==> config.mk <==
export PLATFORM = asap7
export DESIGN_NAME = fp_mant_mul_seq
export DESIGN_NICKNAME = d
export VERILOG_FILES = /design/src/rtl/fp_mul_pkg.sv /design/src/rtl/CLA.sv /design/src/rtl/fp_mant_mul_seq.sv
export SDC_FILE = /design/constraint.sdc
export NUM_CORES = 1
export LEC_CHECK = 0
export BUFFER_PORTS_ARGS = -buffer_cell BUFx2_ASAP7_75t_R
export CORE_UTILIZATION = 55
export CORNER = TC
export CTS_CLUSTER_SIZE = 12
export DETAILED_ROUTE_END_ITERATION = 16
export PLACE_DENSITY = 0.8
export RECOVER_POWER = 100
export SLEW_MARGIN = 10
export SYNTH_ARGS = -nofsm -noshare
export SYNTH_HDL_FRONTEND = slang
export SYNTH_SLANG_ARGS = --single-unit
==> constraint.sdc <==
# times in ps, capacitances in fF
create_clock -name clk -period 740 [get_ports clk]
set_clock_uncertainty 5 [all_clocks]
set_input_delay 74 -clock clk [delete_from_list [all_inputs] [get_ports clk]]
set_output_delay 74 -clock clk [all_outputs]
set_load 3 [all_outputs]
==> src/rtl/fp_mul_pkg.sv <==
// Shared definitions for the floating-point multiplier datapath: default
// mantissa width, adder width, FSM encoding and the counter width helper.
package fp_mul_pkg;

  // Mantissa width of a single-precision value including the hidden bit.
  localparam int MANT_W = 24;

  // Width of the carry-lookahead adder used for partial-product accumulation.
  localparam int ADD_W = 32;

  typedef enum logic [1:0] {
    IDLE = 2'd0,
    RUN  = 2'd1,
    DONE = 2'd2
  } state_t;

  // Counter width for a WIDTH-step iteration: ceil(log2(WIDTH)), never below 1.
  function automatic int cnt_w(input int width);
    return (width <= 2) ? 1 : $clog2(width);
  endfunction

endpackage

==> src/rtl/CLA.sv <==
// 32-bit carry-lookahead adder: eight 4-bit lookahead groups whose group
// carries are chained. Pure combinational.
module CLA (
  input  logic [31:0] A,
  input  logic [31:0] B,
  input  logic        iniC,
  output logic [31:0] Sum,
  output logic        Carry
);

  logic [31:0] gen;
  logic [31:0] prop;

  assign gen  = A & B;
  assign prop = A ^ B;

  // Lookahead carries within each nibble, group carry passed to the next nibble.
  always_comb begin
    logic [32:0] c;
    int          b;
    // NOTE: every variable written here gets a value on every path first, so no latch is inferred.
    c    = '0;
    b    = 0;
    c[0] = iniC;
    for (int k = 0; k < 8; k++) begin
      b = 4 * k;
      c[b+1] = gen[b]   | (prop[b] & c[b]);
      c[b+2] = gen[b+1] | (prop[b+1] & gen[b]) | (prop[b+1] & prop[b] & c[b]);
      c[b+3] = gen[b+2] | (prop[b+2] & gen[b+1]) | (prop[b+2] & prop[b+1] & gen[b])
             | (prop[b+2] & prop[b+1] & prop[b] & c[b]);
      c[b+4] = gen[b+3] | (prop[b+3] & gen[b+2]) | (prop[b+3] & prop[b+2] & gen[b+1])
             | (prop[b+3] & prop[b+2] & prop[b+1] & gen[b])
             | (prop[b+3] & prop[b+2] & prop[b+1] & prop[b] & c[b]);
    end
    Sum   = prop ^ c[31:0];
    Carry = c[32];
  end

endmodule

==> src/rtl/fp_mant_mul_seq.sv <==
// Sequential radix-2 shift-add multiplier for unsigned mantissas (hidden bit
// included). One operand pair in flight; full 2*WIDTH-bit product out.
module fp_mant_mul_seq
  import fp_mul_pkg::*;
#(
  parameter int WIDTH = MANT_W
) (
  input  logic                 clk,
  input  logic                 rst,
  input  logic                 in_valid,
  output logic                 in_ready,
  input  logic [WIDTH-1:0]     in_a,
  input  logic [WIDTH-1:0]     in_b,
  output logic                 out_valid,
  input  logic                 out_ready,
  output logic [2*WIDTH-1:0]   out_prod,
  output logic                 out_msb
);

  // Derived from WIDTH; large enough to count WIDTH-1.
  localparam int CNT_W = cnt_w(WIDTH);

  state_t           state;
  logic [WIDTH-1:0] mcand;
  logic [WIDTH-1:0] acc_hi;
  logic [WIDTH-1:0] mplr;
  logic [CNT_W-1:0] cnt;

  logic [WIDTH-1:0] addend;
  logic [ADD_W-1:0] add_a;
  logic [ADD_W-1:0] add_b;
  logic [ADD_W-1:0] add_sum;
  logic             add_carry;
  logic [WIDTH-1:0] s;
  logic             c;

  // Partial product for this step: multiplicand gated by the current multiplier LSB.
  assign addend = mplr[0] ? mcand : '0;
  assign add_a  = ADD_W'(acc_hi);
  assign add_b  = ADD_W'(addend);

  CLA u_cla (
    .A     (add_a),
    .B     (add_b),
    .iniC  (1'b0),
    .Sum   (add_sum),
    .Carry (add_carry)
  );

  assign s = add_sum[WIDTH-1:0];

  // The carry out of a WIDTH-bit add lands in Sum[WIDTH] for narrow
  // mantissas and in the adder's own Carry when the full 32 bits are used.
  if (WIDTH < ADD_W) begin : g_narrow
    logic unused_add;
    assign c          = add_sum[WIDTH];
    assign unused_add = ^{add_carry, add_sum[ADD_W-1:WIDTH]};
  end else begin : g_full
    assign c = add_carry;
  end

  assign out_prod = {acc_hi, mplr};
  assign out_msb  = acc_hi[WIDTH-1];

  // Control FSM plus accumulator/shift register and step counter.
  always_ff @(posedge clk or posedge rst) begin
    if (rst) begin
      // NOTE: every register, datapath included, is cleared so out_prod reads 0 straight out of reset.
      state     <= IDLE;
      in_ready  <= 1'b1;
      out_valid <= 1'b0;
      mcand     <= '0;
      acc_hi    <= '0;
      mplr      <= '0;
      cnt       <= '0;
    end else begin
      // NOTE: non-blocking assignments so every register samples pre-edge values.
      case (state)
        IDLE: begin
          if (in_valid) begin
            mcand    <= in_a;
            acc_hi   <= '0;
            cnt      <= '0;
            in_ready <= 1'b0;
            if (in_a == '0 || in_b == '0) begin
              // Zero operand: product is known, skip the iteration entirely.
              mplr      <= '0;
              out_valid <= 1'b1;
              state     <= DONE;
            end else begin
              mplr  <= in_b;
              state <= RUN;
            end
          end
        end
        RUN: begin
          acc_hi <= {c, s[WIDTH-1:1]};
          mplr   <= {s[0], mplr[WIDTH-1:1]};
          cnt    <= cnt + 1'b1;
          if (cnt == CNT_W'(WIDTH - 1)) begin
            out_valid <= 1'b1;
            state     <= DONE;
          end
        end
        DONE: begin
          if (out_ready) begin
            out_valid <= 1'b0;
            in_ready  <= 1'b1;
            state     <= IDLE;
          end
        end
        default: begin
          out_valid <= 1'b0;
          in_ready  <= 1'b1;
          state     <= IDLE;
        end
      endcase
    end
  end

endmodule

==> asap7_excerpts/config.mk <==
# From asap7/config.mk (excerpt)
# The design's config.mk overrides what is set with ?=.
export DONT_USE_CELLS          = *x1p*_ASAP7* *xp*_ASAP7*
export DONT_USE_CELLS          += SDF* ICG*
export IO_PLACER_H             ?= M4
export IO_PLACER_V             ?= M5
export PLACE_DENSITY ?= 0.60
export MIN_ROUTING_LAYER       ?= M2
export MIN_CLK_ROUTING_LAYER   ?= M4
export MAX_ROUTING_LAYER       ?= M7
==> asap7_excerpts/tech.lef <==
# From asap7/lef/asap7_tech_1x_201209.lef (excerpt)
LAYER M2
  TYPE ROUTING ;
  DIRECTION HORIZONTAL ;
  WIDTH 0.018 ;
  PITCH 0.045 0.036 ;
END M2
LAYER M3
  TYPE ROUTING ;
  DIRECTION VERTICAL ;
  PITCH 0.036 ;
  WIDTH 0.018 ;
END M3
LAYER M4
  TYPE ROUTING ;
  DIRECTION HORIZONTAL ;
  PITCH 0.048 ;
  WIDTH 0.024 ;
END M4
LAYER M5
  TYPE ROUTING ;
  DIRECTION VERTICAL ;
  PITCH 0.048 ;
  WIDTH 0.024 ;
END M5
LAYER M6
  TYPE ROUTING ;
  DIRECTION HORIZONTAL ;
  PITCH 0.064 ;
  WIDTH 0.032 ;
END M6
LAYER M7
  TYPE ROUTING ;
  DIRECTION VERTICAL ;
  PITCH 0.064 ;
  WIDTH 0.032 ;
  TYPE ROUTING ;
  DIRECTION VERTICAL ;
END M7
# From asap7/lef/asap7sc7p5t_28_R_1x_220121a.lef (excerpt)
SITE asap7sc7p5t
  CLASS CORE ;
  SIZE 0.054 BY 0.270 ;
END asap7sc7p5t
==> asap7_excerpts/setRC.tcl <==
# From asap7/setRC.tcl (excerpt)
# Resistance in kohm and capacitance in fF, per um of wire. Final timing uses extracted values instead.
set_layer_rc -layer M2 -resistance 4.62311E-02 -capacitance 1.84542E-01
set_layer_rc -layer M3 -resistance 3.63251E-02 -capacitance 1.53955E-01
set_layer_rc -layer M4 -resistance 2.03083E-02 -capacitance 1.89434E-01
set_layer_rc -layer M5 -resistance 1.93005E-02 -capacitance 1.71593E-01
set_layer_rc -layer M6 -resistance 1.18619E-02 -capacitance 1.76146E-01
set_layer_rc -layer M7 -resistance 1.25311E-02 -capacitance 1.47030E-01
set_wire_rc -signal -resistance 3.23151E-02 -capacitance 1.73323E-01
set_wire_rc -clock -resistance 5.13971E-02 -capacitance 1.44549E-01
==> asap7_excerpts/cells.lib <==
/* Parts of the Liberty data used for synthesis and timing (excerpt, values as in the source).
   Cells: for some kinds of gate, the type with the most total area after synthesis of the first
   run. Some cells of the worst setup path after synthesis of the first run are included. Some of
   that path's arcs have their delay table, with only the index points near the path's slews and
   loads. Of an arc's conditions, only those that set its delay on the path are kept. The other
   tables are samples, cut to their first index points. Units and nominal conditions, the same in
   each file, are given once. Other cells, attributes and tables are omitted. */
/* asap7/lib/NLDM/asap7sc7p5t_AO_RVT_TT_nldm_211120.lib.gz */
library (asap7sc7p5t_AO_RVT_TT_nldm_211120) {
  delay_model : table_lookup;
  capacitive_load_unit (1,ff);
  leakage_power_unit : "1pW";
  time_unit : "1ps";
  voltage_unit : "1V";
  input_threshold_pct_fall : 50;
  input_threshold_pct_rise : 50;
  nom_temperature : 25;
  nom_voltage : 0.7;
  output_threshold_pct_fall : 50;
  output_threshold_pct_rise : 50;
  slew_lower_threshold_pct_fall : 10;
  slew_lower_threshold_pct_rise : 10;
  slew_upper_threshold_pct_fall : 90;
  slew_upper_threshold_pct_rise : 90;
  operating_conditions (PVT_0P7V_25C) {
    process : 1;
    temperature : 25;
    voltage : 0.7;
  }
  lu_table_template (delay_template_7x7_x1) {
    variable_1 : input_net_transition;
    variable_2 : total_output_net_capacitance;
  }
  power_lut_template (power_template_7x7_x1) {
    variable_1 : input_transition_time;
    variable_2 : total_output_net_capacitance;
  }
  cell (AO222x2_ASAP7_75t_R) {
    area : 0.17496;
    leakage_power () {
      value : 205.099;
    }
    pin (Y) {
      direction : output;
      function : "(A1 * A2) + (B1 * B2) + (C1 * C2)";
      max_capacitance : 92.16;
      internal_power () {
        related_pin : "C2";
        when : "(!A1 * !A2 * !B1 * !B2 * C1)";
        rise_power (power_template_7x7_x1) {
          index_1 ("5, 10, 20");
          index_2 ("1.44, 2.88");
          values ( \
            "0.170389, 0.177759", \
            "0.16827, 0.175299", \
            "0.159815, 0.164883" \
          );
        }
      }
    }
    pin (A1) {
      direction : input;
      capacitance : 0.547959;
    }
    pin (A2) {
      direction : input;
      capacitance : 0.514666;
    }
    pin (B1) {
      direction : input;
      capacitance : 0.544398;
    }
    pin (B2) {
      direction : input;
      capacitance : 0.499046;
    }
    pin (C1) {
      direction : input;
      capacitance : 0.589144;
    }
    pin (C2) {
      direction : input;
      capacitance : 0.545787;
    }
  }
  cell (AO32x1_ASAP7_75t_R) {
    area : 0.11664;
    pin (Y) {
      direction : output;
      function : "(A1 * A2 * A3) + (B1 * B2)";
      max_capacitance : 46.08;
      timing () {
        related_pin : "A3";
        timing_sense : positive_unate;
        timing_type : combinational;
        when : "(A1 * A2 * B1 * !B2)";
        cell_rise (delay_template_7x7_x1) {
          index_1 ("5, 10, 20");
          index_2 ("0.72, 1.44");
          values ( \
            "23.019, 26.7841", \
            "24.0355, 27.7982", \
            "25.7983, 29.5538" \
          );
        }
      }
    }
    pin (A1) {
      direction : input;
      capacitance : 0.502399;
    }
    pin (A2) {
      direction : input;
      capacitance : 0.416872;
    }
    pin (A3) {
      direction : input;
      capacitance : 0.465327;
    }
    pin (B1) {
      direction : input;
      capacitance : 0.443051;
    }
    pin (B2) {
      direction : input;
      capacitance : 0.401133;
    }
  }
}
/* asap7/lib/NLDM/asap7sc7p5t_INVBUF_RVT_TT_nldm_220122.lib.gz */
library (asap7sc7p5t_INVBUF_RVT_TT_nldm_211120) {
  lu_table_template (delay_template_7x7_x1) {
    variable_1 : input_net_transition;
    variable_2 : total_output_net_capacitance;
  }
  cell (BUFx3_ASAP7_75t_R) {
    area : 0.08748;
    pin (Y) {
      direction : output;
      function : "A";
      max_capacitance : 92.16;
      timing () {
        related_pin : "A";
        timing_sense : positive_unate;
        timing_type : combinational;
        cell_fall (delay_template_7x7_x1) {
          index_1 ("10, 20");
          index_2 ("2.88, 5.76, 11.52, 23.04");
          values ( \
            "20.5664, 24.3236, 30.9962, 43.6936", \
            "24.2364, 27.9728, 34.4761, 47.1618" \
          );
        }
      }
    }
    pin (A) {
      direction : input;
      capacitance : 0.62959;
    }
  }
  cell (INVx1_ASAP7_75t_R) {
    area : 0.04374;
    leakage_power () {
      value : 51.1588;
    }
    pin (Y) {
      direction : output;
      function : "!A";
      max_capacitance : 46.08;
    }
    pin (A) {
      direction : input;
      capacitance : 0.619928;
    }
  }
}
/* asap7/lib/NLDM/asap7sc7p5t_OA_RVT_TT_nldm_211120.lib.gz */
library (asap7sc7p5t_OA_RVT_TT_nldm_211120) {
  lu_table_template (delay_template_7x7_x1) {
    variable_1 : input_net_transition;
    variable_2 : total_output_net_capacitance;
  }
  cell (OA21x2_ASAP7_75t_R) {
    area : 0.10206;
    leakage_power () {
      value : 177.822;
    }
    pin (Y) {
      direction : output;
      function : "(A1 * B) + (A2 * B)";
      max_capacitance : 92.16;
      timing () {
        related_pin : "A1";
        timing_sense : positive_unate;
        timing_type : combinational;
        cell_fall (delay_template_7x7_x1) {
          index_1 ("20, 40");
          index_2 ("1.44, 2.88");
          values ( \
            "27.6404, 31.1131", \
            "32.2388, 35.7356" \
          );
        }
      }
    }
    pin (A1) {
      direction : input;
      capacitance : 0.554684;
    }
    pin (A2) {
      direction : input;
      capacitance : 0.584891;
    }
    pin (B) {
      direction : input;
      capacitance : 0.572654;
    }
  }
}
/* asap7/lib/NLDM/asap7sc7p5t_SEQ_RVT_TT_nldm_220123.lib */
library (asap7sc7p5t_SEQ_RVT_TT_nldm_220123) {
  power_lut_template (passive_power_template_7x1) {
    variable_1 : input_transition_time;
  }
  cell (DFFASRHQNx1_ASAP7_75t_R) {
    area : 0.37908;
    leakage_power () {
      value : 288.555;
    }
    pin (QN) {
      direction : output;
      function : "IQN";
      max_capacitance : 46.08;
    }
    pin (CLK) {
      direction : input;
      capacitance : 0.462899;
      internal_power () {
        when : "(!D * !RESETN * !SETN * !QN)";
        rise_power (passive_power_template_7x1) {
          index_1 ("5, 10");
          values ( \
            "0.267014, 0.264108" \
          );
        }
      }
    }
    pin (D) {
      direction : input;
      capacitance : 0.561679;
    }
    pin (RESETN) {
      direction : input;
      capacitance : 0.73979;
    }
    pin (SETN) {
      direction : input;
      capacitance : 1.07945;
    }
    ff (IQN,IQNN) {
      clear : "!SETN";
      clocked_on : "CLK";
      next_state : "!D";
      preset : "!RESETN";
    }
  }
}
/* asap7/lib/NLDM/asap7sc7p5t_SIMPLE_RVT_TT_nldm_211120.lib.gz */
library (asap7sc7p5t_SIMPLE_RVT_TT_nldm_211120) {
  lu_table_template (delay_template_7x7_x1) {
    variable_1 : input_net_transition;
    variable_2 : total_output_net_capacitance;
  }
  cell (FAx1_ASAP7_75t_R) {
    area : 0.20412;
    leakage_power () {
      value : 212.189;
    }
    pin (CON) {
      direction : output;
      function : "(!A * !B) + (!A * !CI) + (!B * !CI)";
      max_capacitance : 46.08;
      timing () {
        related_pin : "B";
        timing_sense : negative_unate;
        timing_type : combinational;
        when : "(!A * CI)";
        cell_rise (delay_template_7x7_x1) {
          index_1 ("10, 20, 40");
          index_2 ("0.72, 1.44, 2.88");
          values ( \
            "22.0323, 27.8644, 39.2851", \
            "25.1712, 31.0582, 42.4856", \
            "31.3969, 37.3889, 48.8179" \
          );
        }
      }
    }
    pin (SN) {
      direction : output;
      function : "(A * B * !CI) + (A * !B * CI) + (!A * B * CI) + (!A * !B * !CI)";
      max_capacitance : 46.08;
    }
    pin (A) {
      direction : input;
      capacitance : 1.82696;
    }
    pin (B) {
      direction : input;
      capacitance : 1.99671;
    }
    pin (CI) {
      direction : input;
      capacitance : 1.49446;
    }
  }
  cell (OR4x1_ASAP7_75t_R) {
    area : 0.10206;
    pin (Y) {
      direction : output;
      function : "(A) + (B) + (C) + (D)";
      max_capacitance : 46.08;
      timing () {
        related_pin : "D";
        timing_sense : positive_unate;
        timing_type : combinational;
        cell_fall (delay_template_7x7_x1) {
          index_1 ("20, 40, 80");
          index_2 ("0.72, 1.44");
          values ( \
            "39.549, 43.6281", \
            "42.9612, 47.0284", \
            "47.8582, 52.0525" \
          );
        }
      }
    }
    pin (A) {
      direction : input;
      capacitance : 0.596175;
    }
    pin (B) {
      direction : input;
      capacitance : 0.551855;
    }
    pin (C) {
      direction : input;
      capacitance : 0.547777;
    }
    pin (D) {
      direction : input;
      capacitance : 0.567232;
    }
  }
  cell (XOR2x2_ASAP7_75t_R) {
    area : 0.16038;
    pin (Y) {
      direction : output;
      function : "(A * !B) + (!A * B)";
      max_capacitance : 92.16;
      timing () {
        related_pin : "A";
        timing_sense : negative_unate;
        timing_type : combinational;
        when : "B";
        cell_rise (delay_template_7x7_x1) {
          index_1 ("10, 20, 40");
          index_2 ("1.44, 2.88");
          values ( \
            "33.7981, 37.603", \
            "37.0541, 40.8184", \
            "42.2355, 46.0374" \
          );
        }
      }
    }
    pin (A) {
      direction : input;
      capacitance : 0.920837;
    }
    pin (B) {
      direction : input;
      capacitance : 0.972031;
    }
  }
}
# Cells and area after synthesis of the first run, for the excerpt's cell types

Cells by type:

| cell type                     | number | area (um^2) |
|---|---|---|
| DFFASRHQNx1                   | 81     | 30.705 |
| AO222x2                       | 23     | 4.024 |
| OA21x2                        | 36     | 3.674 |
| INVx1                         | 70     | 3.062 |
| FAx1                          | 14     | 2.858 |
| AO32x1                        | 23     | 2.683 |
| OR4x1                         | 13     | 1.327 |
| XOR2x2                        | 4      | 0.642 |
| BUFx3                         | 2      | 0.175 |
| types not in the excerpt (31) | 217    | 22.541 |
| all cells                     | 483    | 71.690 |

# Cell delays on the worst setup path before layout of the first run

OpenSTA, ideal clock, no wires.

Path kind: reg2reg
Launch clock arrival: 0.0 ps

Arcs:

| cell type   | pins      | edges        | input transition (ps) | fanout | output load (fF) | cell delay (ps) |
|---|---|---|---|---|---|---|
| DFFASRHQNx1 | CLK to QN | rise to fall | 0.0                   | 4      | 2.76             | 64.7 |
| BUFx6f      | A to Y    | fall to fall | 37.3                  | 10     | 9.29             | 31.2 |
| BUFx3       | A to Y    | fall to fall | 16.0                  | 10     | 6.87             | 27.8 |
| BUFx2       | A to Y    | fall to fall | 19.9                  | 10     | 6.80             | 33.8 |
| BUFx2       | A to Y    | fall to fall | 27.1                  | 10     | 7.09             | 36.6 |
| OR2x2       | B to Y    | fall to fall | 28.2                  | 1      | 2.00             | 31.1 |
| FAx1        | B to CON  | fall to rise | 13.4                  | 1      | 0.62             | 22.3 |
| INVx1       | A to Y    | rise to fall | 35.8                  | 5      | 3.65             | 26.0 |
| OR4x1       | D to Y    | fall to fall | 31.4                  | 1      | 0.57             | 40.6 |
| OA21x2      | B to Y    | fall to fall | 13.2                  | 2      | 1.43             | 19.9 |
| AOI211x1    | A2 to Y   | fall to rise | 11.3                  | 2      | 2.08             | 22.8 |
| NOR2x1      | A to Y    | rise to fall | 36.4                  | 2      | 2.55             | 25.5 |
| OA21x2      | A1 to Y   | fall to fall | 27.9                  | 1      | 2.00             | 30.8 |
| FAx1        | B to CON  | fall to rise | 13.5                  | 1      | 0.62             | 22.3 |
| INVx1       | A to Y    | rise to fall | 37.7                  | 1      | 2.00             | 19.8 |
| FAx1        | B to CON  | fall to rise | 22.1                  | 1      | 2.00             | 36.1 |
| FAx1        | B to CON  | rise to fall | 59.3                  | 1      | 0.92             | 31.6 |
| XOR2x2      | A to Y    | fall to rise | 34.9                  | 1      | 0.47             | 38.3 |
| AO32x1      | A3 to Y   | rise to rise | 9.1                   | 1      | 0.56             | 23.0 |

Arrival time: 584.3 ps
Data required time: 712.4 ps
Slack: 128.2 ps

==> results_dict.tcl, run 1 <==
set metrics [dict create \
    outcome "finished, final reports clean" \
    cp-end-kind "register" \
    io_buffers 102 \
    finish.cell_count_without_fillers 737 \
    crit_required_ps 781 \
    syn_inst 483 \
    die_w_um 13.42 \
    dr.pass1.iters 4 \
    placed_cells 721 \
    synth_common_cells "DFFASRHQNx1 (81), INVx1 (70), OA21x2 (36)" \
    wl_per_cell_um 2.098 \
    peakVddDrop_mv 2.820 \
    dp_hpwl_um 1161 \
    cap_violations 0 \
    yosysUniqueCellTypes 40 \
    synthFlopType "DFFASRHQNx1" \
    yosysWarnings 1 \
    cts_resized 0 \
    drc 0 \
    clock_path_buffers 2 \
    hold_path.class "input pin to register" \
    via_count 5432 \
    critPathMaxFanout 36 \
    powerDensity_nw_per_um2 9407 \
    synth_area_leader_cell "DFFASRHQNx1" \
    area_delta_synth_final_pct 18.26 \
    drt-total-wl_um 1546 \
    cts_setup_buffers 0 \
    start_util 0.5711 \
    hold_start "in_a[7]" \
    grt_pass1_vias 5178 \
    viasPerCell 7.370 \
    hold_viol 0 \
    fp.coreArea_um2 125.5 \
    grt_max_degree 53 \
    ys_seq_area_frac 0.4283 \
    syn_area_um2 71.69 \
    synth_compound_area_frac 0.2184 \
    finalNetCount 716 \
    r2r-start "mplr[0]$_DFFE_PP0P_" \
    finalCriticalPeriod_ps 597.8 \
    rsz0062_at_grt "false" \
    leakagePower_nw 55.27 \
    ioPinCount 103 \
    maxSlewHeadroom 0.1716 \
    fmax_ghz 1.673 \
    die_h_um 13.42 \
    avgSynthCellArea_um2 0.1484 \
    num_rows 41 \
    first_iter_violations 176 \
    track_usage 0.1090 \
    synth_xor_area_frac 0.05206 \
    grt_pass1_wl_um 2513 \
    synthTopCellsByArea "DFFASRHQNx1 (43%), AO222x2 (5.6%), OA21x2 (5.1%), INVx1 (4.3%), FAx1 (4.0%)" \
    crit_path_start_kind "register" \
    cts_buffers 9 \
    die-area_um2 180.0 \
    clock_latency_ps 64 \
    drive_gt1_frac 0.3740 \
    yosysTopAreaCellShare 0.4283 \
    synth_most_common_cell "DFFASRHQNx1" \
    cts_hold_buf 0 \
    tritoncts "built" \
    grt_overflow 0 \
    fillCellCount 646 \
    arrival_ps 639 \
    clk_pin_slew_ps 24 \
    clock-sinks 81 \
    critPathKind "register to register" \
    n_antenna_cell 0 \
    cts-root-buf "BUFx4" \
    setup_tns_ps 0 \
    ant_nets 0 \
    timing.final.crit_share 0.8078 \
    slew_violations 0 \
    synth_comb_area_leader "compound AO/OA/AOI/OAI gates" \
    gp_congestion 0.5628 \
    synthAdderAreaFrac 0.05267 \
    tightest_slew_ps 265.1 \
    synth-simple-area-share 0.1672 \
    async_flop_share 1.000 \
    ys_ff_latch 81 \
    critPathLaunch "mplr[0]$_DFFE_PP0P_" \
    htree_levels 3 \
    finalSetupViolCount 0 \
]
[final cells by class]
type                            instances  area (um^2)  area share
Multi-Input combinational cell        298        35.12      0.4143
Sequential cell                        81        30.71      0.3622
Timing Repair Buffer                  108        7.873     0.09286
Tie cell                               81        3.543     0.04179
Inverter                               71        3.120     0.03680
Tap cell                               82        2.391     0.02820
Clock buffer                           16        2.027     0.02390
[logic make-up (layout without fill, tap and decap cells)]
| family | count (synthesis) | count (layout) |
|---|---|---|
| AND/OR/NAND/NOR | 129 | 129 |
| AO/OA/AOI/OAI | 125 | 125 |
| other | 1 | 81 |
| adder cells (fa/ha/maj) | 21 | 21 |
| XOR/XNOR | 23 | 23 |
| flip-flops | 81 | 81 |
| buffers and inverters | 103 | 195 |
[per-layer routing]
metal | wire [um] | GRT usage | up-vias
M3 | 766 | 0.2233 | 443
M5 | 80 | 0.04541 | 0
M1 | - | - | 1924
M7 | 0 | 0 | -
M2 | 506 | 0.2376 | 2988
M4 | 192 | 0.03061 | 77
M6 | 0 | 0 | 0
[critical path, cell delays in order, from the launching register on]
cell,delay [ps]
DFFASRHQNx1,67
BUFx2,73
OR2x2,49
FAx1,24
INVx1,28
OR4x1,43
OA21x2,21
AOI211x1,26
NOR2x1,28
OA21x2,31
FAx1,23
INVx1,20
FAx1,38
FAx1,33
XOR2x2,39
AO32x1,24
[cell usage in the layout, fill, tap and decap left out, types with 4 or more instances in the layout]
cell type | synthesis | routed
AO222x2 | 23 | 23
AO32x1 | 23 | 23
OAI21x1 | 8 | 8
OAI22x1 | 6 | 6
NOR2x1 | 13 | 13
AO21x1 | 12 | 12
BUFx2 | 27 | 110
AND3x1 | 6 | 7
XOR2x2 | 4 | 4
MAJx2 | 7 | 7
BUFx4 | 0 | 9
INVx1 | 70 | 70
AOI21x1 | 5 | 5
OR4x1 | 13 | 13
OR2x2 | 18 | 18
DFFASRHQNx1 | 81 | 81
OR5x1 | 7 | 7
OR3x1 | 25 | 25
TIEHIx1 | 1 | 81
OA21x2 | 36 | 36
NAND2x1 | 30 | 30
FAx1 | 14 | 14
XNOR2x2 | 16 | 16
AND2x2 | 9 | 9
[stage by stage]
step / total power, mW / util / setup slack, ps / instance area [um^2] / hold WS (ps)
CTS: 0.7990 / 0.6764 / 166.1 / 84.91 / 23.31
finish: 0.7976 / 0.6754 / 142.2 / 84.78 / 26.13
detailed placement: 0.7074 / 0.6603 / 169.1 / 82.89 / 60.84
global placement: 0.6998 / 0.6603 / 180.8 / 82.89 / 60.54
global route: 0.8266 / 0.6754 / 117.3 / 84.78 / 20.62
floorplan: 0.6443 / - / 128.2 / 75.19 / 57.18
[path summary, 6_finish.rpt]
kind	to	slack, ps	depth (start not counted)
min in group asynchronous	out_valid$_DFFE_PP0P_	65	2
min reg2reg	acc_hi[19]$_DFFE_PP0P_	61	1
max reg2reg	acc_hi[14]$_DFFE_PP0P_	142	15
min	mcand[7]$_DFFE_PP0P_	26	2
max in group asynchronous	mcand[13]$_DFFE_PP0P_	456	3
max	acc_hi[14]$_DFFE_PP0P_	142	15
[registers in the layout, summed over array words and instances (netlist names)]
name	cells
cnt	5
state	2
in_ready	1
acc_hi	24
out_valid	1
mcand	24
mplr	24
[power breakdown]
group | internal (mW) | switching, mW
clock network | 0.0503 | 0.0426
logic | 0.214 | 0.229
registers | 0.203 | 0.0589
Note: power is estimated with default switching activity, not from simulation.
==> inputs of run 2 (changes only) <==
--- a/config.mk
+++ b/config.mk
@@ -6,11 +6,11 @@
 export NUM_CORES = 1
 export LEC_CHECK = 0
 export BUFFER_PORTS_ARGS = -buffer_cell BUFx2_ASAP7_75t_R
-export CORE_UTILIZATION = 55
+export CORE_UTILIZATION = 51
 export CORNER = TC
 export CTS_CLUSTER_SIZE = 12
 export DETAILED_ROUTE_END_ITERATION = 16
-export PLACE_DENSITY = 0.8
+export PLACE_DENSITY = 0.78
 export RECOVER_POWER = 100
 export SLEW_MARGIN = 10
 export SYNTH_ARGS = -nofsm -noshare
==> constraint.sdc (replaced) <==
# times in ps, capacitances in fF
create_clock -name clk -period 505 [get_ports clk]
set_clock_uncertainty 5 [all_clocks]
set_input_delay 50.5 -clock clk [delete_from_list [all_inputs] [get_ports clk]]
set_output_delay 50.5 -clock clk [all_outputs]
set_load 3 [all_outputs]
==> results_dict.tcl, run 2 (synthesis gave the netlist of run 1 again) <==
set metrics [dict create \
    slowest_delay_ps 73 \
    clk_pin_slew_ps 25 \
    r2r-start "mplr[0]$_DFFE_PP0P_" \
    outcome "complete, but fails checks" \
    path_common_cell "FAx1" \
    critPathCapture "acc_hi[14]$_DFFE_PP0P_" \
    worst-r2r-setup-slack_ps 3 \
    dr.pass1.iters 4 \
    switching_power_uw 493.6 \
    cap_violations 1 \
    rr_endpoint "acc_hi[14]$_DFFE_PP0P_" \
    fp.coreArea_um2 137.3 \
    fillCellCount 724 \
    ant_nets 0 \
    tritoncts "built" \
    dp_hpwl_um 1193 \
    critPathTopFamily "adder cells" \
    powerDensity_nw_per_um2 13520 \
    drc 0 \
    hold_start "in_b[14]" \
    maxSlewHeadroom -0.3897 \
    gp_congestion 0.5715 \
    internal-power_uw 686.9 \
    finalCriticalPeriod_ps 501.5 \
    hold_viol 0 \
    wl_per_cell_um 2.098 \
    critPathLaunch "mplr[0]$_DFFE_PP0P_" \
    n_antenna_cell 0 \
    die_h_um 13.86 \
    pwr-share-clk 0.108 \
    timing.final.crit_share 0.9931 \
    clock-sinks 81 \
    cp-end-kind "register" \
    drt-total-wl_um 1622 \
    die-area_um2 192.0 \
    p_seq_frac 0.323 \
    cts-root-buf "BUFx4" \
    rsz0062_at_grt "true" \
    crit_slowest_cell "DFFASRHQNx1" \
    grt_pass1_wl_um 2494 \
    grt_max_degree 52 \
    reg_top3 "acc_hi x24, mcand x24, mplr x24" \
    tightest_slew_ps 444.7 \
    track_usage 0.1011 \
    crit_required_ps 547 \
    leakagePower_nw 57.82 \
    ioPinCount 103 \
    area_delta_synth_final_pct 21.76 \
    htree_levels 3 \
    die_w_um 13.86 \
    hold_path.class "input pin to register" \
    finalNetCount 748 \
    cts_buffers 9 \
    peakVddDrop_mv 4.646 \
    num_rows 43 \
    final_cell_mix "BUFx2 (135), DFFASRHQNx1 (81), TIEHIx1 (81)" \
    clock_latency_ps 65 \
    crit_chain "BUFx3 -> OR2x2 -> FAx1 -> INVx1 -> OR4x1 -> OA21x2 -> AOI211x1 -> NOR2x1 -> OA21x2 -> FAx1 -> INVx1 -> FAx1 -> FAx1 -> XOR2x2 -> AO32x1" \
    p_sw_frac 0.4181 \
    cp.depth 15 \
    grt_pass1_vias 5179 \
    drive_gt1_frac 0.4032 \
    critPathMaxFanout 5 \
    start_util 0.5221 \
    violations "max-capacitance violations, max-slew violations" \
    clock_path_buffers 2 \
    reg2reg_depth 15 \
    p_comb_frac 0.568 \
    critPathKind "register to register" \
    io_buffers 102 \
    fmax_ghz 1.994 \
    placed_area_um2 83.56 \
    path_buf_inv 3 \
    finalSetupViolCount 0 \
    grt_overflow 0 \
    final_area_um2 87.29 \
    arrival_ps 543 \
    slew_violations 52 \
    via_count 5639 \
    viasPerCell 7.295 \
    first_iter_violations 208 \
    setup_tns_ps 0 \
    final_common_cell "BUFx2" \
    crit_path_start_kind "register" \
]
run 2: metal layers:
layer	routed length [um]	GRT usage	up-vias
M7	0	0	-
M6	0	0	0
M5	89	0.04238	2
M4	185	0.02872	100
M3	824	0.2037	467
M2	523	0.2229	3082
M1	-	-	1988
run 2: worst reg2reg max path: cells and delay by family (launching register included):
family                   cells  stage delay, ps
AO/OA/AOI/OAI                4             102
XOR/XNOR                     1              40
adder cells (fa/ha/maj)      4             102
buffers and inverters        3              71
flip-flops                   1              73
AND/OR/NAND/NOR              3              92
run 2: worst min-delay path by stage:
stage | end | slack, ps | depth (start not counted)
2_1_floorplan | state[1]$_DFFE_PP0P_ | 56 | 2
3_3_place_gp | acc_hi[19]$_DFFE_PP0P_ | 60 | 1
3_5_place_dp | acc_hi[19]$_DFFE_PP0P_ | 60 | 1
4_1_cts | mcand[0]$_DFFE_PP0P_ | 0.07 | 2
5_1_grt | mplr[22]$_DFFE_PP0P_ | 0.5 | 2
6_report | mplr[14]$_DFFE_PP0P_ | 6 | 2
run 2: stage by stage:
| step | worst slack, ps | cells | total power [mW] | hold slack (ps) | utilization |
|---|---|---|---|---|---|
| 6_report | 3.469 | 773 | 1.181 | 5.502 | 0.6358 |
| 5_1_grt | -13.58 | 773 | 1.221 | 0.4607 | 0.6358 |
| 4_1_cts | 0.4328 | 748 | 1.179 | 0.06754 | 0.6239 |
| 3_5_place_dp | -5.540 | 730 | 1.049 | 59.55 | 0.6086 |
| 3_3_place_gp | 4.285 | 730 | 1.036 | 59.94 | 0.6086 |
| 2_1_floorplan | -41.13 | 563 | 0.9574 | 55.91 | - |
run 2: layout make-up:
type,instances,area (um^2),area share
clock buffer,15,1.793,0.02054
clock inverter,1,0.07290,0.0008351
sequential,81,30.71,0.3518
multi-input combinational,298,35.12,0.4024
tie,81,3.543,0.04059
timing repair buffer,140,10.42,0.1194
inverter,71,3.120,0.03574
tap,86,2.508,0.02873
run 2: power by group through the flow:
stage	sequential (mW)	combinational, mW	clock [mW]
2_1_floorplan	0.369	0.588	0
3_3_place_gp	0.385	0.651	0
3_5_place_dp	0.387	0.662	0
4_1_cts	0.381	0.668	0.129
5_1_grt	0.388	0.698	0.135
6_report	0.382	0.671	0.128
run 2: timing repair:
item	4_1_cts	5_1_grt
setup buffers	2	0
hold buffers	0	25
pin swaps	0	1
gates resized for setup	1	1
endpoints found under the hold margin	0	25
endpoints found under the setup margin	1	3
==> inputs of run 3 (changes only) <==
--- a/config.mk
+++ b/config.mk
@@ -6,11 +6,11 @@
 export NUM_CORES = 1
 export LEC_CHECK = 0
 export BUFFER_PORTS_ARGS = -buffer_cell BUFx2_ASAP7_75t_R
-export CORE_UTILIZATION = 51
+export CORE_UTILIZATION = 45
 export CORNER = TC
 export CTS_CLUSTER_SIZE = 12
 export DETAILED_ROUTE_END_ITERATION = 16
-export PLACE_DENSITY = 0.78
+export PLACE_DENSITY = 0.71
 export RECOVER_POWER = 100
 export SLEW_MARGIN = 10
 export SYNTH_ARGS = -nofsm -noshare
==> results_dict.tcl, run 3 (synthesis gave the netlist of run 1 again) <==
set metrics [dict create \
    outcome "finished, final reports clean" \
    num_rows 46 \
    final_util 0.5639 \
    cts_buffers 9 \
    cts-root-buf "BUFx4" \
    hold_path.class "input pin to register" \
    drive_gt1_frac 0.4140 \
    critPathMaxFanout 5 \
    fillCellCount 788 \
    drt-total-wl_um 1666 \
    grt_overflow 0 \
    leakagePower_nw 58.46 \
    timing.final.crit_share 0.9859 \
    p_total_mw 1.174 \
    ant_nets 0 \
    grt_max_degree 55 \
    die_h_um 14.62 \
    crit_required_ps 548 \
    n_antenna_cell 0 \
    first_iter_violations 125 \
    peakVddDrop_mv 2.818 \
    finalCriticalPeriod_ps 497.9 \
    ff_latch_area_um2 30.71 \
    fmax_ghz 2.009 \
    crit_slowest_cell "DFFASRHQNx1" \
    cp-end-kind "register" \
    gp_congestion 0.5828 \
    finalSetupViolCount 0 \
    slowest_delay_ps 77 \
    arrival_ps 541 \
    area_delta_synth_final_pct 22.92 \
    fp.coreArea_um2 156.3 \
    dp_hpwl_um 1170 \
    drc 0 \
    die_w_um 14.62 \
    powerDensity_nw_per_um2 13320 \
    cap_violations 0 \
    hold_viol 0 \
    ioPinCount 103 \
    critPathKind "register to register" \
    start_util 0.4588 \
    clock_path_buffers 2 \
    maxSlewHeadroom 0.2289 \
    clock-sinks 81 \
    grt_pass1_vias 5167 \
    slew_violations 0 \
    wl_per_cell_um 2.109 \
    placed_area_um2 83.62 \
    viasPerCell 7.173 \
    track_usage 0.09485 \
    final_common_cell "BUFx2" \
    path_common_cell "FAx1" \
    tightest_slew_ps 246.7 \
    tritoncts "built" \
    crit_chain "OR3x1 -> FAx1 -> INVx1 -> OR4x1 -> OA21x2 -> AOI211x1 -> NOR2x1 -> OA21x2 -> FAx1 -> INVx1 -> FAx1 -> FAx1 -> XOR2x2 -> AO32x1" \
    final_cell_mix "BUFx2 (142), DFFASRHQNx1 (81), TIEHIx1 (81)" \
    clk_pin_slew_ps 27 \
    io_buffers 102 \
    final_area_um2 88.12 \
    grt_pass1_wl_um 2564 \
    reg_top3 "acc_hi x24, mcand x24, mplr x24" \
    multi_input_area_um2 35.14 \
    finalNetCount 759 \
    via_count 5667 \
    dr.pass1.iters 4 \
    crit_path_start_kind "register" \
    die-area_um2 213.8 \
    clock_latency_ps 67 \
    rsz0062_at_grt "true" \
    htree_levels 3 \
]
-- run 3: path summary, 6_finish.rpt --
| path | from | end | slack [ps] | cells after the start |
|---|---|---|---|---|
| max in group asynchronous | rst | in_ready$_DFFE_PP1P_ | 214 | 3 |
| min in group asynchronous | rst | acc_hi[1]$_DFFE_PP0P_ | 35 | 2 |
| worst max register to register | mplr[0]$_DFFE_PP0P_ | acc_hi[14]$_DFFE_PP0P_ | 7 | 14 |
| worst min-delay path | in_b[14] | mplr[14]$_DFFE_PP0P_ | 5 | 2 |
| worst min register to register | acc_hi[19]$_DFFE_PP0P_ | acc_hi[19]$_DFFE_PP0P_ | 61 | 1 |
| worst max-delay path | mplr[0]$_DFFE_PP0P_ | acc_hi[14]$_DFFE_PP0P_ | 7 | 14 |
-- run 3: cell type report --
class | count | area share
Multi-Input combinational cell | 298 | 0.3987
Sequential cell | 81 | 0.3484
Timing Repair Buffer | 151 | 0.1286
Tie cell | 81 | 0.04021
Inverter | 71 | 0.03541
Tap cell | 92 | 0.03044
Clock buffer | 10 | 0.01241
Clock inverter | 6 | 0.005791
-- run 3: metal layers --
metal / wire (um) / GRT usage
M7: 0 / 0
M6: 0 / 0
M5: 70 / 0.03452
M4: 183 / 0.02810
M3: 844 / 0.1934
M2: 567 / 0.2080
-- run 3: through the flow --
stage / setup WS [ps] / hold WS (ps) / std cells / TNS (ps)
5_1_grt: -10.32 / 0.1328 / 790 / -10.64
3_5_place_dp: -16.62 / 61.02 / 734 / -19.75
2_1_floorplan: -41.13 / 55.91 / 563 / -107.8
4_1_cts: -2.620 / 0.08997 / 777 / -2.620
6_report: 7.126 / 5.257 / 790 / 0
3_3_place_gp: -2.596 / 61.10 / 734 / -2.596
-- run 3: repair_timing --
action                                 in CTS  in global routing
cloned                                      2                  0
setup buffers                               3                  1
hold buffers                               22                 12
pin swaps                                   7                  3
setup endpoints to repair                   3                  3
endpoints found under the hold margin      22                 12
gates resized for setup                     2                  0
-- run 3: report_power, final --
| part | leakage [nW] | internal, mW | switching [mW] |
|---|---|---|---|
| Combinational | 42.8 | 0.330 | 0.345 |
| Clock | 1.90 | 0.0444 | 0.0716 |
| Sequential | 13.8 | 0.297 | 0.0857 |
| Total | 58.5 | 0.672 | 0.503 |
-- run 3: critical path, delay by kind of cell, from the launching register on --
family          cells  cell delay (ps)
xor+xnor            1               38
compound gates      4               97
simple gates        3              108
buf+inv             2               47
fa+ha+maj           4              106
flops               1               77
